$ cat src/rtl/bmlp_layer_sequencer_if.sv
// Handshake/control bundle between the binary-MLP layer sequencer and its datapath/host.
// The slave modport is the sequencer; the master modport is the host/datapath side.
interface bmlp_layer_sequencer_if #(
  parameter int CNT_W      = 7,
  parameter int NUM_LAYERS = 3,
  parameter int LAY_W      = 2
);
  logic                        start;
  logic [CNT_W-1:0]            in_end;
  logic [NUM_LAYERS*CNT_W-1:0] neur_end;
  logic                        in_valid;
  logic                        in_ready;
  logic                        rf_we;
  logic                        rf_wbank;
  logic [CNT_W-1:0]            rf_waddr;
  logic                        rf_rbank;
  logic [CNT_W-1:0]            rf_raddr;
  logic                        mac_en;
  logic                        mac_clr;
  logic                        wb_sel;
  logic [LAY_W-1:0]            layer;
  logic                        busy;
  logic                        done;

  modport slave (
    input  start, in_end, neur_end, in_valid,
    output in_ready, rf_we, rf_wbank, rf_waddr, rf_rbank, rf_raddr,
           mac_en, mac_clr, wb_sel, layer, busy, done
  );

  modport master (
    output start, in_end, neur_end, in_valid,
    input  in_ready, rf_we, rf_wbank, rf_waddr, rf_rbank, rf_raddr,
           mac_en, mac_clr, wb_sel, layer, busy, done
  );
endinterface

$ cat src/rtl/bmlp_layer_sequencer.sv
// Control FSM for the binary MLP: loads the input vector into bank 0, then sweeps each
// neuron of each layer through the XNOR-popcount MAC and writes it to the opposite bank.
module bmlp_layer_sequencer #(
  parameter int CNT_W      = 7,
  parameter int NUM_LAYERS = 3,
  parameter int LAY_W      = 2
) (
  input logic                   clk,
  input logic                   rst,
  bmlp_layer_sequencer_if.slave bus
);

  localparam int NE_N = 1 << LAY_W;

  typedef enum logic [2:0] {S_IDLE, S_LOAD, S_SWEEP, S_WB, S_DONE} state_t;

  state_t                       state;
  logic [CNT_W-1:0]             ld_cnt, rd_cnt, neuron, in_end_q, src_end;
  logic [LAY_W-1:0]             layer;
  // Padded to a power of two so any layer index selects a defined entry.
  logic [NE_N-1:0][CNT_W-1:0]   ne_q;

  // Layer 0 reads the input vector; later layers read the previous layer's neurons.
  always_comb begin
    src_end = in_end_q;
    if (layer != '0) src_end = ne_q[layer - LAY_W'(1)];
  end

  always_ff @(posedge clk or posedge rst) begin
    if (rst) begin
      state    <= S_IDLE;
      ld_cnt   <= '0;
      rd_cnt   <= '0;
      neuron   <= '0;
      layer    <= '0;
      in_end_q <= '0;
      ne_q     <= '0;
    end else begin
      case (state)
        S_IDLE: if (bus.start) begin
          in_end_q <= bus.in_end;
          ne_q     <= '0;
          for (int l = 0; l < NUM_LAYERS; l++) ne_q[l] <= bus.neur_end[l*CNT_W +: CNT_W];
          ld_cnt   <= '0;
          rd_cnt   <= '0;
          neuron   <= '0;
          layer    <= '0;
          state    <= S_LOAD;
        end
        S_LOAD: if (bus.in_valid) begin
          if (ld_cnt == in_end_q) begin
            ld_cnt <= '0;
            rd_cnt <= '0;
            neuron <= '0;
            layer  <= '0;
            state  <= S_SWEEP;
          end else begin
            ld_cnt <= ld_cnt + CNT_W'(1);
          end
        end
        S_SWEEP: begin
          if (rd_cnt == src_end) begin
            rd_cnt <= '0;
            state  <= S_WB;
          end else begin
            rd_cnt <= rd_cnt + CNT_W'(1);
          end
        end
        S_WB: begin
          if (neuron != ne_q[layer]) begin
            neuron <= neuron + CNT_W'(1);
            state  <= S_SWEEP;
          end else if (layer != LAY_W'(NUM_LAYERS - 1)) begin
            layer  <= layer + LAY_W'(1);
            neuron <= '0;
            state  <= S_SWEEP;
          end else begin
            state  <= S_DONE;
          end
        end
        S_DONE: begin
          layer  <= '0;
          neuron <= '0;
          state  <= S_IDLE;
        end
        default: state <= S_IDLE;
      endcase
    end
  end

  // Moore decode; the only input feed-through is rf_we following in_valid during LOAD.
  always_comb begin
    bus.in_ready = 1'b0;
    bus.rf_we    = 1'b0;
    bus.rf_wbank = 1'b0;
    bus.rf_waddr = '0;
    bus.rf_rbank = 1'b0;
    bus.rf_raddr = rd_cnt;
    bus.mac_en   = 1'b0;
    bus.mac_clr  = 1'b0;
    bus.wb_sel   = 1'b0;
    bus.layer    = layer;
    bus.busy     = (state != S_IDLE);
    bus.done     = (state == S_DONE);
    case (state)
      S_LOAD: begin
        bus.in_ready = 1'b1;
        bus.rf_we    = bus.in_valid;
        bus.rf_waddr = ld_cnt;
      end
      S_SWEEP: begin
        bus.mac_en   = 1'b1;
        bus.mac_clr  = (rd_cnt == '0);
        bus.rf_rbank = layer[0];
      end
      S_WB: begin
        bus.rf_we    = 1'b1;
        bus.wb_sel   = 1'b1;
        bus.rf_wbank = ~layer[0];
        bus.rf_waddr = neuron;
      end
      default: ;
    endcase
  end

endmodule

$ cat src/flat_wrapper.sv
// flat-port wrapper written by rule: the top's interface ports become plain ports
module bmlp_layer_sequencer_flat 
#(
  parameter int CNT_W      = 7,
  parameter int NUM_LAYERS = 3,
  parameter int LAY_W      = 2
)
  (clk, rst, bus_start, bus_in_end, bus_neur_end, bus_in_valid, bus_in_ready, bus_rf_we, bus_rf_wbank, bus_rf_waddr, bus_rf_rbank, bus_rf_raddr, bus_mac_en, bus_mac_clr, bus_wb_sel, bus_layer, bus_busy, bus_done);
  bmlp_layer_sequencer_if #(.CNT_W(CNT_W), .NUM_LAYERS(NUM_LAYERS), .LAY_W(LAY_W)) bus_i ();
  input logic clk;
  input logic rst;
  input wire logic [$bits(bus_i.start)-1:0] bus_start;
  input wire logic [$bits(bus_i.in_end)-1:0] bus_in_end;
  input wire logic [$bits(bus_i.neur_end)-1:0] bus_neur_end;
  input wire logic [$bits(bus_i.in_valid)-1:0] bus_in_valid;
  output wire logic [$bits(bus_i.in_ready)-1:0] bus_in_ready;
  output wire logic [$bits(bus_i.rf_we)-1:0] bus_rf_we;
  output wire logic [$bits(bus_i.rf_wbank)-1:0] bus_rf_wbank;
  output wire logic [$bits(bus_i.rf_waddr)-1:0] bus_rf_waddr;
  output wire logic [$bits(bus_i.rf_rbank)-1:0] bus_rf_rbank;
  output wire logic [$bits(bus_i.rf_raddr)-1:0] bus_rf_raddr;
  output wire logic [$bits(bus_i.mac_en)-1:0] bus_mac_en;
  output wire logic [$bits(bus_i.mac_clr)-1:0] bus_mac_clr;
  output wire logic [$bits(bus_i.wb_sel)-1:0] bus_wb_sel;
  output wire logic [$bits(bus_i.layer)-1:0] bus_layer;
  output wire logic [$bits(bus_i.busy)-1:0] bus_busy;
  output wire logic [$bits(bus_i.done)-1:0] bus_done;
  assign bus_i.start = bus_start;
  assign bus_i.in_end = bus_in_end;
  assign bus_i.neur_end = bus_neur_end;
  assign bus_i.in_valid = bus_in_valid;
  assign bus_in_ready = bus_i.in_ready;
  assign bus_rf_we = bus_i.rf_we;
  assign bus_rf_wbank = bus_i.rf_wbank;
  assign bus_rf_waddr = bus_i.rf_waddr;
  assign bus_rf_rbank = bus_i.rf_rbank;
  assign bus_rf_raddr = bus_i.rf_raddr;
  assign bus_mac_en = bus_i.mac_en;
  assign bus_mac_clr = bus_i.mac_clr;
  assign bus_wb_sel = bus_i.wb_sel;
  assign bus_layer = bus_i.layer;
  assign bus_busy = bus_i.busy;
  assign bus_done = bus_i.done;
  bmlp_layer_sequencer #(.CNT_W(CNT_W), .NUM_LAYERS(NUM_LAYERS), .LAY_W(LAY_W)) u_core (.clk(clk), .rst(rst), .bus(bus_i));
endmodule
$ cat config.mk
export PLATFORM = ihp-sg13g2
export DESIGN_NAME = bmlp_layer_sequencer_flat
export DESIGN_NICKNAME = d
export VERILOG_FILES = /design/src/rtl/bmlp_layer_sequencer_if.sv /design/src/rtl/bmlp_layer_sequencer.sv /design/src/flat_wrapper.sv
export SDC_FILE = /design/constraint.sdc
export NUM_CORES = 1
export LEC_CHECK = 0
export BUFFER_PORTS_ARGS = -buffer_cell sg13g2_buf_4
export CORE_MARGIN = 20
export CORE_UTILIZATION = 45
export DETAILED_ROUTE_END_ITERATION = 16
export GPL_ROUTABILITY_DRIVEN = 1
export GPL_TIMING_DRIVEN = 0
export HOLD_SLACK_MARGIN = 0.02
export PLACE_DENSITY = 0.66
export SYNTH_ARGS = -nofsm -noshare
export SYNTH_HDL_FRONTEND = slang
export SYNTH_SLANG_ARGS = --single-unit
$ cat constraint.sdc
create_clock -name clk -period 2.5 [get_ports clk]
set_input_delay 0.125 -clock clk [delete_from_list [all_inputs] [get_ports clk]]
set_output_delay 0.125 -clock clk [all_outputs]
set_load 0.02 [all_outputs]
$ cat ihp-sg13g2_excerpts/config.mk
# From ihp-sg13g2/config.mk (excerpt)
# A value set with ?= is a default, which the design's own settings replace.
export DONT_USE_CELLS += \
sg13g2_lgcp_1 \
sg13g2_sighold \
sg13g2_slgcp_1 \
sg13g2_dfrbp_2
export CORE_MARGIN ?= 17.5
export PLACE_DENSITY ?= 0.65
export MIN_ROUTING_LAYER    ?= Metal2
export MAX_ROUTING_LAYER    ?= Metal5
$ cat ihp-sg13g2_excerpts/tech.lef
# From ihp-sg13g2/lef/sg13g2_tech.lef (excerpt)
LAYER Metal2
  TYPE ROUTING ;
  DIRECTION VERTICAL ;
  PITCH 0.48 ;
  WIDTH 0.20 ;
END Metal2
LAYER Metal3
  TYPE ROUTING ;
  DIRECTION HORIZONTAL ;
  PITCH 0.42 ;
  WIDTH 0.20 ;
END Metal3
LAYER Metal4
  TYPE ROUTING ;
  DIRECTION VERTICAL ;
  PITCH 0.48 ;
  WIDTH 0.20 ;
END Metal4
LAYER Metal5
  TYPE ROUTING ;
  DIRECTION HORIZONTAL ;
  PITCH 0.42 ;
  WIDTH 0.20 ;
END Metal5
# From ihp-sg13g2/lef/sg13g2_stdcell.lef (excerpt)
SITE CoreSite
  CLASS CORE ;
  SIZE 0.48 BY 3.78 ;
END CoreSite
$ cat ihp-sg13g2_excerpts/setRC.tcl
# From ihp-sg13g2/setRC.tcl (excerpt)
# Resistance in kohm and capacitance in pF, per um of wire. Final timing uses extracted values instead.
set_layer_rc -layer Metal2 -resistance 2.53519E-03 -capacitance 1.69121E-04
set_layer_rc -layer Metal3 -resistance 1.54329E-03 -capacitance 1.82832E-04
set_layer_rc -layer Metal4 -resistance 6.31424E-04 -capacitance 1.66454E-04
set_layer_rc -layer Metal5 -resistance 6.84051E-04 -capacitance 8.57431E-05
set_wire_rc -signal -resistance 2.07259E-03 -capacitance 1.73072E-04
set_wire_rc -clock -resistance 2.48603E-03 -capacitance 1.44812E-04
$ cat ihp-sg13g2_excerpts/cells.lib
/* An excerpt, not the whole library; the values are those that the flow read. Cells: for some kinds
   of gate, the type with the most total area after synthesis of the first run. It also covers part
   of the worst setup path after layout of the first run. Some of that path's arcs have their delay
   table, in full. Further tables are examples, with their first few index points only. Other cells,
   attributes and tables are omitted. */
/* ihp-sg13g2/lib/sg13g2_stdcell_typ_1p20V_25C.lib */
library (sg13g2_stdcell_typ_1p20V_25C) {
  delay_model : table_lookup;
  capacitive_load_unit (1,pf);
  leakage_power_unit : "1pW";
  time_unit : "1ns";
  voltage_unit : "1V";
  nom_temperature : 25;
  nom_voltage : 1.2;
  operating_conditions (sg13g2_stdcell_typ_1p20V_25C) {
    process : 1;
    temperature : 25;
    voltage : 1.2;
  }
  lu_table_template (TIMING_DELAY_7x7ds1) {
    variable_1 : input_net_transition;
    variable_2 : total_output_net_capacitance;
  }
  power_lut_template (passive_POWER_7x1ds1) {
    variable_1 : input_transition_time;
  }
  cell (sg13g2_a22oi_1) {
    area : 10.8486;
    cell_leakage_power : 138.865;
    pin (Y) {
      direction : "output";
      function : "!((A1*A2)+(B1*B2))";
      max_capacitance : 0.3;
    }
    pin (A1) {
      direction : "input";
      capacitance : 0.00310361;
    }
    pin (A2) {
      direction : "input";
      capacitance : 0.00309569;
    }
    pin (B1) {
      direction : "input";
      capacitance : 0.00303787;
    }
    pin (B2) {
      direction : "input";
      capacitance : 0.00301539;
    }
  }
  cell (sg13g2_and3_1) {
    area : 12.7008;
    pin (X) {
      direction : "output";
      function : "(A*B*C)";
      max_capacitance : 0.3;
      timing () {
        related_pin : "A";
        timing_sense : positive_unate;
        timing_type : combinational;
        cell_fall (TIMING_DELAY_7x7ds1) {
          index_1 ("0.0186, 0.0966, 0.174, 0.3294, 0.6408, 1.263, 2.5074");
          index_2 ("0.001, 0.0234, 0.039, 0.0648, 0.108, 0.18, 0.3");
          values ( \
            "0.0603311, 0.11736, 0.152359, 0.209954, 0.305861, 0.465554, 0.731839", \
            "0.0950463, 0.153547, 0.18865, 0.246168, 0.342223, 0.501956, 0.768754", \
            "0.117302, 0.177467, 0.212699, 0.270265, 0.366204, 0.526106, 0.792165", \
            "0.148083, 0.212674, 0.248002, 0.305694, 0.401699, 0.561547, 0.82798", \
            "0.188985, 0.262033, 0.298036, 0.355207, 0.450967, 0.610199, 0.876677", \
            "0.238122, 0.325056, 0.362373, 0.420243, 0.516256, 0.675306, 0.940994", \
            "0.29496, 0.403625, 0.446033, 0.507632, 0.604822, 0.764567, 1.03049" \
          );
        }
      }
    }
    pin (A) {
      direction : "input";
      capacitance : 0.00253572;
    }
    pin (B) {
      direction : "input";
      capacitance : 0.00251441;
    }
    pin (C) {
      direction : "input";
      capacitance : 0.00252248;
    }
  }
  cell (sg13g2_dfrbpq_1) {
    area : 48.9888;
    cell_leakage_power : 510.516;
    pin (Q) {
      direction : "output";
      function : "IQ";
      max_capacitance : 0.3;
    }
    pin (CLK) {
      direction : "input";
      capacitance : 0.00276968;
      internal_power () {
        rise_power (passive_POWER_7x1ds1) {
          index_1 ("0.0186, 0.0966");
          values ( \
            "0.0110468, 0.0106605" \
          );
        }
      }
    }
    pin (D) {
      direction : "input";
      capacitance : 0.00141962;
    }
    pin (RESET_B) {
      direction : "input";
      capacitance : 0.00508666;
    }
    ff (IQ,IQN) {
      clear : "RESET_B'";
      clocked_on : "CLK";
      next_state : "D";
    }
  }
  cell (sg13g2_mux2_1) {
    area : 18.144;
    cell_leakage_power : 246.339;
    pin (X) {
      direction : "output";
      function : "(!S*A0)+(S*A1)";
      max_capacitance : 0.3;
      timing () {
        related_pin : "A0";
        timing_sense : positive_unate;
        timing_type : combinational;
        cell_fall (TIMING_DELAY_7x7ds1) {
          index_1 ("0.0186, 0.0966, 0.174, 0.3294, 0.6408, 1.263, 2.5074");
          index_2 ("0.001, 0.0234, 0.039, 0.0648, 0.108, 0.18, 0.3");
          values ( \
            "0.0971854, 0.171616, 0.209093, 0.267538, 0.363944, 0.523848, 0.790087", \
            "0.128783, 0.204304, 0.241968, 0.300432, 0.396833, 0.557041, 0.823281", \
            "0.152721, 0.23051, 0.268471, 0.327405, 0.423886, 0.583899, 0.850116", \
            "0.188436, 0.271403, 0.310242, 0.369712, 0.466601, 0.626813, 0.893201", \
            "0.238917, 0.332161, 0.371955, 0.432103, 0.529344, 0.689808, 0.956511", \
            "0.307178, 0.415934, 0.45792, 0.520382, 0.617178, 0.778138, 1.04525", \
            "0.401057, 0.532151, 0.580746, 0.646987, 0.747363, 0.908586, 1.17439" \
          );
        }
      }
    }
    pin (A0) {
      direction : "input";
      capacitance : 0.00278055;
    }
    pin (A1) {
      direction : "input";
      capacitance : 0.00288461;
    }
    pin (S) {
      direction : "input";
      capacitance : 0.00505031;
    }
  }
  cell (sg13g2_xnor2_1) {
    area : 14.5152;
    cell_leakage_power : 194.767;
    pin (Y) {
      direction : "output";
      function : "!(A^B)";
      max_capacitance : 0.3;
    }
    pin (A) {
      direction : "input";
      capacitance : 0.00562179;
    }
    pin (B) {
      direction : "input";
      capacitance : 0.00508831;
    }
  }
}
The excerpt's cells in the synthesized netlist of the first run.
Instances and area: dfrbpq_1 (count 54, area of all instances 2645.4 µm²); mux2_1 (count 31, area of all instances 562.5 µm²); xnor2_1 (count 20, area of all instances 290.3 µm²); a22oi_1 (count 14, area of all instances 151.9 µm²); and3_1 (count 2, area of all instances 25.4 µm²); types not in the excerpt (31) (count 173, area of all instances 1975.9 µm²); total (count 294, area of all instances 5651.3 µm²).

Slew, load and delay along the final worst setup path of the first run. With extracted wires. A load is pins plus wire; the timer also models wire resistance, so a delay can differ from the table's value at that load.

Path type: register -> register. Launch clock arrival: 0.2301 ns.

Arc by arc: dfrbpq_1 (timing arc CLK -> Q, edge in and out rise -> rise, input wire delay 0.0000 ns, slew at the input 0.0487 ns, load 0.0476 pF, cell delay 0.3029 ns); buf_16 (timing arc A -> X, edge in and out rise -> rise, input wire delay 0.0004 ns, slew at the input 0.1972 ns, load 0.0275 pF, cell delay 0.1288 ns); buf_1 (timing arc A -> X, edge in and out rise -> rise, input wire delay 0.0002 ns, slew at the input 0.0294 ns, load 0.0616 pF, cell delay 0.2260 ns); mux2_2 (timing arc S -> X, edge in and out rise -> fall, input wire delay 0.0004 ns, slew at the input 0.2549 ns, load 0.0043 pF, cell delay 0.2362 ns); mux2_1 (timing arc A0 -> X, edge in and out fall -> fall, input wire delay 0.0000 ns, slew at the input 0.0388 ns, load 0.0067 pF, cell delay 0.1243 ns); xnor2_1 (timing arc B -> Y, edge in and out fall -> fall, input wire delay 0.0001 ns, slew at the input 0.0448 ns, load 0.0110 pF, cell delay 0.1237 ns); and3_1 (timing arc A -> X, edge in and out fall -> fall, input wire delay 0.0002 ns, slew at the input 0.0859 ns, load 0.0198 pF, cell delay 0.1392 ns); a21oi_2 (timing arc A2 -> Y, edge in and out fall -> rise, input wire delay 0.0002 ns, slew at the input 0.0721 ns, load 0.0166 pF, cell delay 0.1170 ns); buf_4 (timing arc A -> X, edge in and out rise -> rise, input wire delay 0.0002 ns, slew at the input 0.1111 ns, load 0.0186 pF, cell delay 0.1328 ns); buf_1 (timing arc A -> X, edge in and out rise -> rise, input wire delay 0.0001 ns, slew at the input 0.0386 ns, load 0.0423 pF, cell delay 0.1764 ns); nand3_1 (timing arc B -> Y, edge in and out rise -> fall, input wire delay 0.0003 ns, slew at the input 0.1771 ns, load 0.0042 pF, cell delay 0.1199 ns); o21ai_1 (timing arc A2 -> Y, edge in and out fall -> rise, input wire delay 0.0000 ns, slew at the input 0.0794 ns, load 0.0028 pF, cell delay 0.0941 ns).

Data arrival time: 2.1535 ns. Data required time: 2.6048 ns. Path slack: 0.4514 ns.

==> results of run 1 <==
cell families (layout without fill, tap and decap cells):
group / Yosys count / count (layout)
and+or+nand+nor: 88 / 88
buffers and inverters: 30 / 117
AOI/OAI and AO/OA: 48 / 48
DFF: 54 / 54
muxes: 46 / 46
xor gates and xnor gates: 28 / 28
layout make-up:
class	count	area, um2	share of cell area
clock inverters	2	10.9	0.00161
plain buffers	13	198	0.0293
flip-flops and latches	54	2650	0.392
repair buffers	76	958	0.142
multi-input cells	210	2710	0.402
inverters	17	94.3	0.0140
clock buffers	9	131	0.0193
where the power goes:
part | total, uW | internal (uW) | switching (uW)
combinational | 1240 | 700 | 540
sequential | 1760 | 1570 | 196
clock | 321 | 135 | 185
final timing paths:
check	slack, ns	startpoint	cells past startpoint	end
min reg2reg	0.34	u_core.ne_q[20]	1	u_core.ne_q[20]
max	0.45	u_core.bus.layer[0]	11	u_core.neuron[6]
min in group asynchronous	0.24	rst	3	u_core.state[1]
max reg2reg	0.45	u_core.bus.layer[0]	11	u_core.neuron[6]
max in group asynchronous	1.69	rst	5	u_core.in_end_q[0]
min	0.07	bus_in_end[5]	2	u_core.in_end_q[5]
per-layer routing:
metal / track usage / routed length (um)
Metal4: 0 / 138
Metal5: 0 / 0
Metal3: 0.110 / 5330
Metal2: 0.171 / 5980
worst reg2reg max path: stages, from the launching register on:
cell,delay [ns]
dfrbpq_1,0.30
buf_16,0.13
buf_1,0.23
mux2_2,0.24
mux2_1,0.12
xnor2_1,0.12
and3_1,0.14
a21oi_2,0.12
buf_4,0.13
buf_1,0.18
nand3_1,0.12
o21ai_1,0.09
metrics by stage:
stage	total power, uW	hold WS [ns]	worst slack, ns	std cells
after floorplan	2640	0.256	1.02	294
after CTS	3350	0.0634	0.440	381
after detailed placement	3030	0.320	0.451	370
after global routing	3500	0.0533	0.332	381
final	3320	0.0720	0.451	381
after global placement	2980	0.319	0.783	350
cell usage in the layout (no fill, tap or decap), drive strengths merged, types with 7 or more instances in the layout:
| cell type | count |
|---|---|
| nand2 | 17 |
| dfrbpq | 54 |
| a22oi | 14 |
| xor2 | 8 |
| a21o | 9 |
| and2 | 9 |
| inv | 19 |
| mux2 | 39 |
| xnor2 | 20 |
| nor2b | 10 |
| mux4 | 7 |
| o21ai | 13 |
| nand3 | 8 |
| buf | 98 |
| nand2b | 9 |
| a21oi | 10 |
| nor2 | 13 |
flip-flops by register name, summed over array words and instances (netlist names):
name                 count
u_core.bus.rf_raddr      7
u_core.state             3
u_core.ld_cnt            7
u_core.bus.layer         2
u_core.neuron            7
u_core.ne_q             21
u_core.in_end_q          7
==> qor.yml, run 1 <==
sta:
  slew_headroom: 0.854
  drv_fanout: 0
  finalSetupViolations: 0
  slew_viol_final: 0
  max_freq_mhz: 488
  setup_tns_ns: 0
  finClkSkew_ns: 0.0135
  rsz0062_at_grt: "false"
  finalHoldViolations: 0
  finalCriticalPeriod_ns: 2.05
  timing.final.crit_share: 0.819
  tightest_slew_ns: 0.365
clock_tree:
  cts_resized: 0
  hold_buffers: 0
  cts_setup_buffers: 0
  root_buffer: "buf_4"
  numCtsBuffers: 9
  cts.path.max_buffers: 2
  clk_latency_ns: 0.24
  tritoncts: "done"
  cts_max_level: 3
  path_clk_slew_ns: 0.06
  cts.sinks: 54
die:
  start_util: 0.477
  die_area_um2: 23100
  taps: 0
  core.rowCount: 28
  die_h_um: 152
  die_x_um: 152
  core_area_um2: 11800
  pin_count: 57
global_routing:
  overflow: 0
  grt_max_degree: 9
  grt_usage: 0.0686
  grt_pass1_vias: 2589
  grt_antenna_before_repair: 0
  grt_first_pass_wirelength_um: 17800
setup_path:
  critPathCaptureType: "flip-flop"
  path_max_fanout: 8
  cp_slowest_cell: "dfrbpq_1"
  crit_required_ns: 2.60
  worst_path_dominant_cell_family: "buffers and inverters"
  worstPathCellList: "buf_16 -> buf_1 -> mux2_2 -> mux2_1 -> xnor2_1 -> and3_1 -> a21oi_2 -> buf_4 -> buf_1 -> nand3_1 -> o21ai_1"
  path_class: "reg2reg"
  critical_path.max_stage_delay_ns: 0.30
  arrival_ns: 2.15
  critPathLaunchType: "flip-flop"
  worst-path-buf-inv: 4
  cp_common_cell: "buf_1"
cells_and_area:
  fin_area_um2: 6750
  fin_util: 0.570
  syn_to_final_growth_pct: 19.5
  nFillCells: 631
  n_antenna_cell: 0
  layout.nets: 413
  layout-drive-gt1-share: 0.223
logic_synthesis:
  synth-seq-cells: 54
  muxShareOfSynthArea: 0.175
  seq_area_frac_synth: 0.468
  ys.flop_type: "dfrbpq_1"
  synth_top_area_cell: "dfrbpq_1"
  synth-compound-area-share: 0.0901
  synth_comb_area_leader: "multiplexers"
  syn_avg_cell_area_um2: 19.2
  yosysWarnings: 1
  synthTopCellsByCount: "54 x dfrbpq_1, 31 x mux2_1, 20 x xnor2_1, 16 x inv_1, 16 x nand2_1"
  syn-cell-area_um2: 5650
  yosysMostFrequentCell: "dfrbpq_1"
  synth_top_area_frac: 0.468
  synthesis.nets: 326
  synth_cell_type_count: 36
  synthXorXnorAreaFrac: 0.0719
  yosys.area_share.simple: 0.143
  synth_cells: 294
  synthTopCellsByArea: "dfrbpq_1 47%, mux2_1 10%, xnor2_1 5.1%, mux4_1 4.7%, mux2_2 2.8%"
placement:
  dpl-instance-area_um2: 6610
  gp_congestion: 0.549
  detailed_place_hpwl_um: 9360
  port_buffers: 56
detailed_routing:
  drt_first_iter_violations: 94
  drtAntennaViolNets: 0
  dr.pass1.iters: 4
  routedWlPerCell_um: 30.0
  wirelength_um: 11400
  via_per_inst: 6.37
  num_vias: 2426
  route.detailed.drc: 0
run_status:
  status: "complete, no violations"
worst_hold_path:
  hold_path_class: "in2reg"
job:
  max-cap-violations: 0
power:
  p_leak_uw: 0.362
  powerDensity_nw_per_um2: 492
  irDropWorstVdd_mv: 9.38
No activity file was read; power rests on OpenSTA's default activity.
==> run 2: changes to the inputs <==
Settings changed: ABC_AREA set to 1, PLACE_DENSITY 0.66 to 0.68.
Clock period 2.5 ns to 1.65 ns, I/O delays scaled along.
==> qor.yml, run 2 <==
cells_and_area:
  layout.cells.non_filler: 526
  layout-drive-gt1-share: 0.200
  nFillCells: 683
  fin_util: 0.594
  regMostFlops: "u_core.ne_q"
  largest_reg_flops: 21
  n_antenna_cell: 0
  multi_input_area_um2: 2860
  layout_common_cells: "111 x nand2_1, 68 x buf_4, 52 x dfrbpq_1, 42 x inv_1, 42 x nor2_1"
  syn_to_final_growth_pct: 26.1
  layout_commonest_cell: "nand2_1"
  seq_area_um2: 2650
  layout.nets: 558
clock_tree:
  numCtsBuffers: 9
  path_clk_slew_ns: 0.06
  cts_max_level: 3
  clk_latency_ns: 0.24
  tritoncts: "done"
  cts.sinks: 54
  cts.path.max_buffers: 2
  root_buffer: "buf_4"
logic_synthesis:
  ys.flop_type: "dfrbpq_1"
  synth_top_area_cell: "dfrbpq_1"
  synthesis.nets: 446
  synth_cell_type_count: 26
  yosysMostFrequentCell: "nand2_1"
  synth_top_area_frac: 0.450
  synthTopCellsByCount: "114 x nand2_1, 54 x dfrbpq_1, 46 x nor2_1, 40 x inv_1, 31 x nand3_1"
  yosysWarnings: 1
  synth_cells: 414
  synth-seq-cells: 54
  synthTopCellsByArea: "dfrbpq_1 45%, nand2_1 14%, mux2_1 6.2%, nor2_1 5.7%, nand3_1 4.8%"
  syn-cell-area_um2: 5870
  syn_avg_cell_area_um2: 14.2
  seq_area_frac_synth: 0.450
detailed_routing:
  drt_first_iter_violations: 176
  route.detailed.drc: 0
  num_vias: 2972
  routedWlPerCell_um: 23.8
  dr.pass1.iters: 4
  drtAntennaViolNets: 0
  via_per_inst: 5.65
  wirelength_um: 12500
global_routing:
  grt_first_pass_wirelength_um: 19300
  grt_pass1_vias: 2994
  grt_max_degree: 9
  overflow: 0
  grt_usage: 0.0721
  grt_antenna_before_repair: 0
worst_hold_path:
  hold_path_class: "in2reg"
sta:
  setup_ws_ns: 0.102
  max_freq_mhz: 646
  finalHoldViolations: 0
  finalCriticalPeriod_ns: 1.55
  whs_ns: 0.0356
  timing.final.crit_share: 0.938
  tightest_slew_ns: 0.352
  slew_headroom: 0.860
  slew_viol_final: 0
  finClkSkew_ns: 0.0115
  finalSetupViolations: 0
  drv_fanout: 0
placement:
  dp.cells: 488
  detailed_place_hpwl_um: 10200
  gp_congestion: 0.515
  pre_cts_ws_ns: -0.285
  port_buffers: 56
setup_path:
  critPathLaunchType: "flip-flop"
  rrSetupSlack_ns: 0.10
  critical_path.max_stage_delay_ns: 0.27
  reg2reg_from: "u_core.bus.layer[0]"
  cp_slowest_cell: "dfrbpq_2"
  path_class: "reg2reg"
  arrival_ns: 1.66
  cp_common_cell: "nand2_1"
  worstPathCellList: "buf_8 -> buf_1 -> nand3_1 -> nand3_1 -> nand2_1 -> nand2_1 -> nand2_1 -> nor2_2 -> nand3_1 -> nand2_2 -> nand2_1 -> nand2_1"
  critPathCaptureType: "flip-flop"
  path_max_fanout: 8
  r2r_cells: 12
  crit_required_ns: 1.77
  critPathLaunch: "u_core.bus.layer[0]"
  cp-endpoint: "u_core.neuron[6]"
  reg2reg_to: "u_core.neuron[6]"
power:
  powerDensity_nw_per_um2: 690
  irDropWorstVdd_mv: 9.29
  p_leak_uw: 0.365
die:
  die_x_um: 154
  pin_count: 57
  core.rowCount: 29
  die_area_um2: 23800
  start_util: 0.471
  core_area_um2: 12500
  die_h_um: 154
  taps: 0
run_status:
  status: "complete, no violations"
job:
  max-cap-violations: 0
-- run 2: how the worst min path moves through the flow --
stage / from / endpoint / cells past startpoint
2_1_floorplan: bus_in_end[0] / u_core.in_end_q[0] / 2
3_3_place_gp: bus_neur_end[4] / u_core.ne_q[4] / 3
3_5_place_dp: bus_neur_end[4] / u_core.ne_q[4] / 3
4_1_cts: bus_neur_end[15] / u_core.ne_q[15] / 2
5_1_grt: bus_neur_end[5] / u_core.ne_q[5] / 2
6_report: bus_neur_end[8] / u_core.ne_q[8] / 2
-- run 2: routing by layer --
| metal | share of wire | wire, um | vias up | global-route usage |
|---|---|---|---|---|
| Metal1 | - | - | 1590 | - |
| Metal2 | 0.53 | 6600 | 1318 | 0.179 |
| Metal3 | 0.44 | 5510 | 64 | 0.117 |
| Metal4 | 0.033 | 407 | 0 | 0 |
| Metal5 | 0 | 0 | - | 0 |
-- run 2: worst max-delay path, delay by kind of cell, from the launching register on --
| family | cells | cell delay [ns] |
|---|---|---|
| and+or+nand+nor | 10 | 0.88 |
| DFF | 1 | 0.27 |
| buffers and inverters | 2 | 0.28 |
-- run 2: power by group --
group | internal, uW | total [uW] | switching [uW]
Combinational | 889 | 1960 | 1070
Sequential | 2390 | 2660 | 278
Clock | 205 | 490 | 285
Total | 3480 | 5110 | 1630
-- run 2: logic make-up (layout without fill, tap and decap cells) --
family | count (synthesis) | after routing | share of synthesized area
compound gates | 38 | 38 | 0.0593
xor+xnor | 18 | 18 | 0.0445
buf+inv | 51 | 163 | 0.0664
flops | 54 | 54 | 0.450
mux | 20 | 20 | 0.0618
simple gates | 233 | 233 | 0.318
-- run 2: layout make-up --
type / count / share of cell area
multi-input combinational: 309 / 0.387
buffer: 7 / 0.0167
inverter: 43 / 0.0333
timing repair buffer: 102 / 0.187
clock inverter: 2 / 0.00147
sequential: 54 / 0.358
clock buffer: 9 / 0.0176
-- run 2: timing repair --
action | in CTS | in global routing
gates resized for setup | 7 | 16
setup endpoints to repair | 18 | 28
gates cloned | 0 | 0
setup buffers | 1 | 6
endpoints found under the hold margin | 8 | 13
hold buffers | 8 | 13
pin swaps | 0 | 6
-- run 2: through the flow --
step | area (um2) | total power [uW] | setup TNS, ns
after detailed placement | 6820 | 4560 | -3.10
after floorplan | 5870 | 3910 | 0
after global placement | 6690 | 4490 | 0
final | 7410 | 5110 | 0
after global routing | 7410 | 5420 | -0.0215
after CTS | 7120 | 5080 | 0
==> run 3: changes to the inputs <==
Settings changed: CORE_MARGIN 20 to not set.
==> qor.yml, run 3 (synthesized netlist as in run 2, its figures left out) <==
run_status:
  status: "complete, no violations"
cells_and_area:
  multi_input_area_um2: 2840
  layout.nets: 565
  layout-drive-gt1-share: 0.188
  layout_common_cells: "113 x nand2_1, 69 x buf_4, 52 x dfrbpq_1, 45 x nor2_1, 42 x inv_1"
  seq_area_um2: 2650
  largest_reg_flops: 21
  regMostFlops: "u_core.ne_q"
  syn_to_final_growth_pct: 27.4
  nFillCells: 682
  layout_commonest_cell: "nand2_1"
  layout.cells.non_filler: 533
  n_antenna_cell: 0
  fin_util: 0.600
die:
  pin_count: 57
  core_area_um2: 12500
  start_util: 0.471
  die_h_um: 149
  die_x_um: 149
  die_area_um2: 22300
  taps: 0
  core.rowCount: 29
placement:
  detailed_place_hpwl_um: 10100
  pre_cts_ws_ns: -0.259
  gp_congestion: 0.497
  port_buffers: 56
  dp.cells: 489
sta:
  max_freq_mhz: 663
  timing.final.crit_share: 0.915
  rsz0062_at_grt: "false"
  finalSetupViolations: 0
  slew_viol_final: 0
  drv_fanout: 0
  finalHoldViolations: 0
  tightest_slew_ns: 0.335
  slew_headroom: 0.866
  finalCriticalPeriod_ns: 1.51
  finClkSkew_ns: 0.00568
  setup_ws_ns: 0.141
detailed_routing:
  wirelength_um: 12700
  dr_wl_metal3_um: 5460
  num_vias: 3078
  metal2_length_um: 6670
  route.detailed.drc: 0
  drtAntennaViolNets: 0
  drt_first_iter_violations: 234
  dr.pass1.iters: 4
  via_per_inst: 5.77
  routed-wl-metal4_um: 523
  routedWlPerCell_um: 23.7
worst_hold_path:
  hold_path_class: "in2reg"
  worstHoldPathCells: 2
  hold_start: "bus_neur_end[10]"
  holdPathEnd: "u_core.ne_q[10]"
job:
  max-cap-violations: 0
setup_path:
  critPathCaptureType: "flip-flop"
  critPathLaunchType: "flip-flop"
  crit_required_ns: 1.78
  reg2reg_to: "u_core.state[0]"
  rrSetupSlack_ns: 0.14
  path_max_fanout: 8
  reg2reg_from: "u_core.bus.layer[1]"
  arrival_ns: 1.64
  path_class: "reg2reg"
  r2r_cells: 15
clock_tree:
  cts.sinks: 54
  numCtsBuffers: 9
  root_buffer: "buf_4"
  path_clk_slew_ns: 0.05
  cts_max_level: 3
  tritoncts: "done"
  cts.path.max_buffers: 2
  clk_latency_ns: 0.24
global_routing:
  grt_max_degree: 9
  grt_antenna_before_repair: 0
  grt_pass1_vias: 3052
  grt_util_metal4: 0.00145
  grt_busiest_layer: "Metal2"
  grt_util_metal2: 0.201
  use_metal3: 0.125
  grt_usage: 0.0797
  overflow: 0
  grt_first_pass_wirelength_um: 19700
power:
  p_leak_uw: 0.360
  powerDensity_nw_per_um2: 683
  finalPower_uw: 5110
  irDropWorstVdd_mv: 10.7
[run 3: worst max path at each step]
stage	start	to	slack, ns	cells after the start
6_report	u_core.bus.layer[1]	u_core.state[0]	0.14	15
3_3_place_gp	rst	u_core.state[0]	-0.002	2
5_1_grt	u_core.bus.layer[1]	u_core.state[0]	0.01	15
3_5_place_dp	u_core.bus.layer[1]	u_core.state[0]	-0.26	16
2_1_floorplan	u_core.bus.layer[1]	u_core.state[0]	0.39	13
4_1_cts	u_core.bus.layer[1]	u_core.state[0]	0.01	16
[run 3: layout make-up]
type                            instances  area share
Buffer                                  7      0.0165
Clock buffer                            9      0.0175
Clock inverter                          2     0.00145
Inverter                               43      0.0330
Multi-Input combinational cell        309       0.380
Sequential cell                        54       0.354
Timing Repair Buffer                  109       0.198
[run 3: metrics by stage]
| stage | TNS, ns | hold slack, ns | instance area (um2) |
|---|---|---|---|
| 6_report | 0 | 0.0463 | 7480 |
| 5_1_grt | 0 | 0.0212 | 7480 |
| 4_1_cts | 0 | 0.0207 | 7140 |
| 3_5_place_dp | -2.91 | 0.264 | 6820 |
| 3_3_place_gp | -0.00962 | 0.267 | 6690 |
| 2_1_floorplan | 0 | 0.197 | 5870 |
[run 3: power by group]
group,total (uW),switching [uW],internal [uW]
clock network,488,283,205
registers,2670,281,2390
logic,1950,1070,884
[run 3: worst max-delay path, cell delays in order, from the launching register on]
cell and delay [ns]:
dfrbpq_2 0.22, buf_16 0.08, buf_4 0.10, nor2_2 0.07
buf_4 0.11, nand2_1 0.04, nand2_1 0.06, nor2_1 0.13
xnor2_1 0.12, nand2_1 0.07, nor2_1 0.06, nand2_1 0.07
nand2_2 0.05, buf_4 0.12, nand3_1 0.07, nand2_1 0.04
[run 3: per-layer routing]
| layer | part of all wire | vias to the layer above |
|---|---|---|
| Metal5 | 0 | - |
| Metal4 | 0.041 | 0 |
| Metal3 | 0.43 | 81 |
| Metal2 | 0.53 | 1378 |
| Metal1 | - | 1619 |
[run 3: timing repair]
item / in CTS / in global routing
setup endpoints to repair: 18 / 30
setup buffers: 1 / 6
hold endpoints to repair: 9 / 18
resized for setup: 6 / 11
hold buffers: 9 / 18
pin swaps: 0 / 4
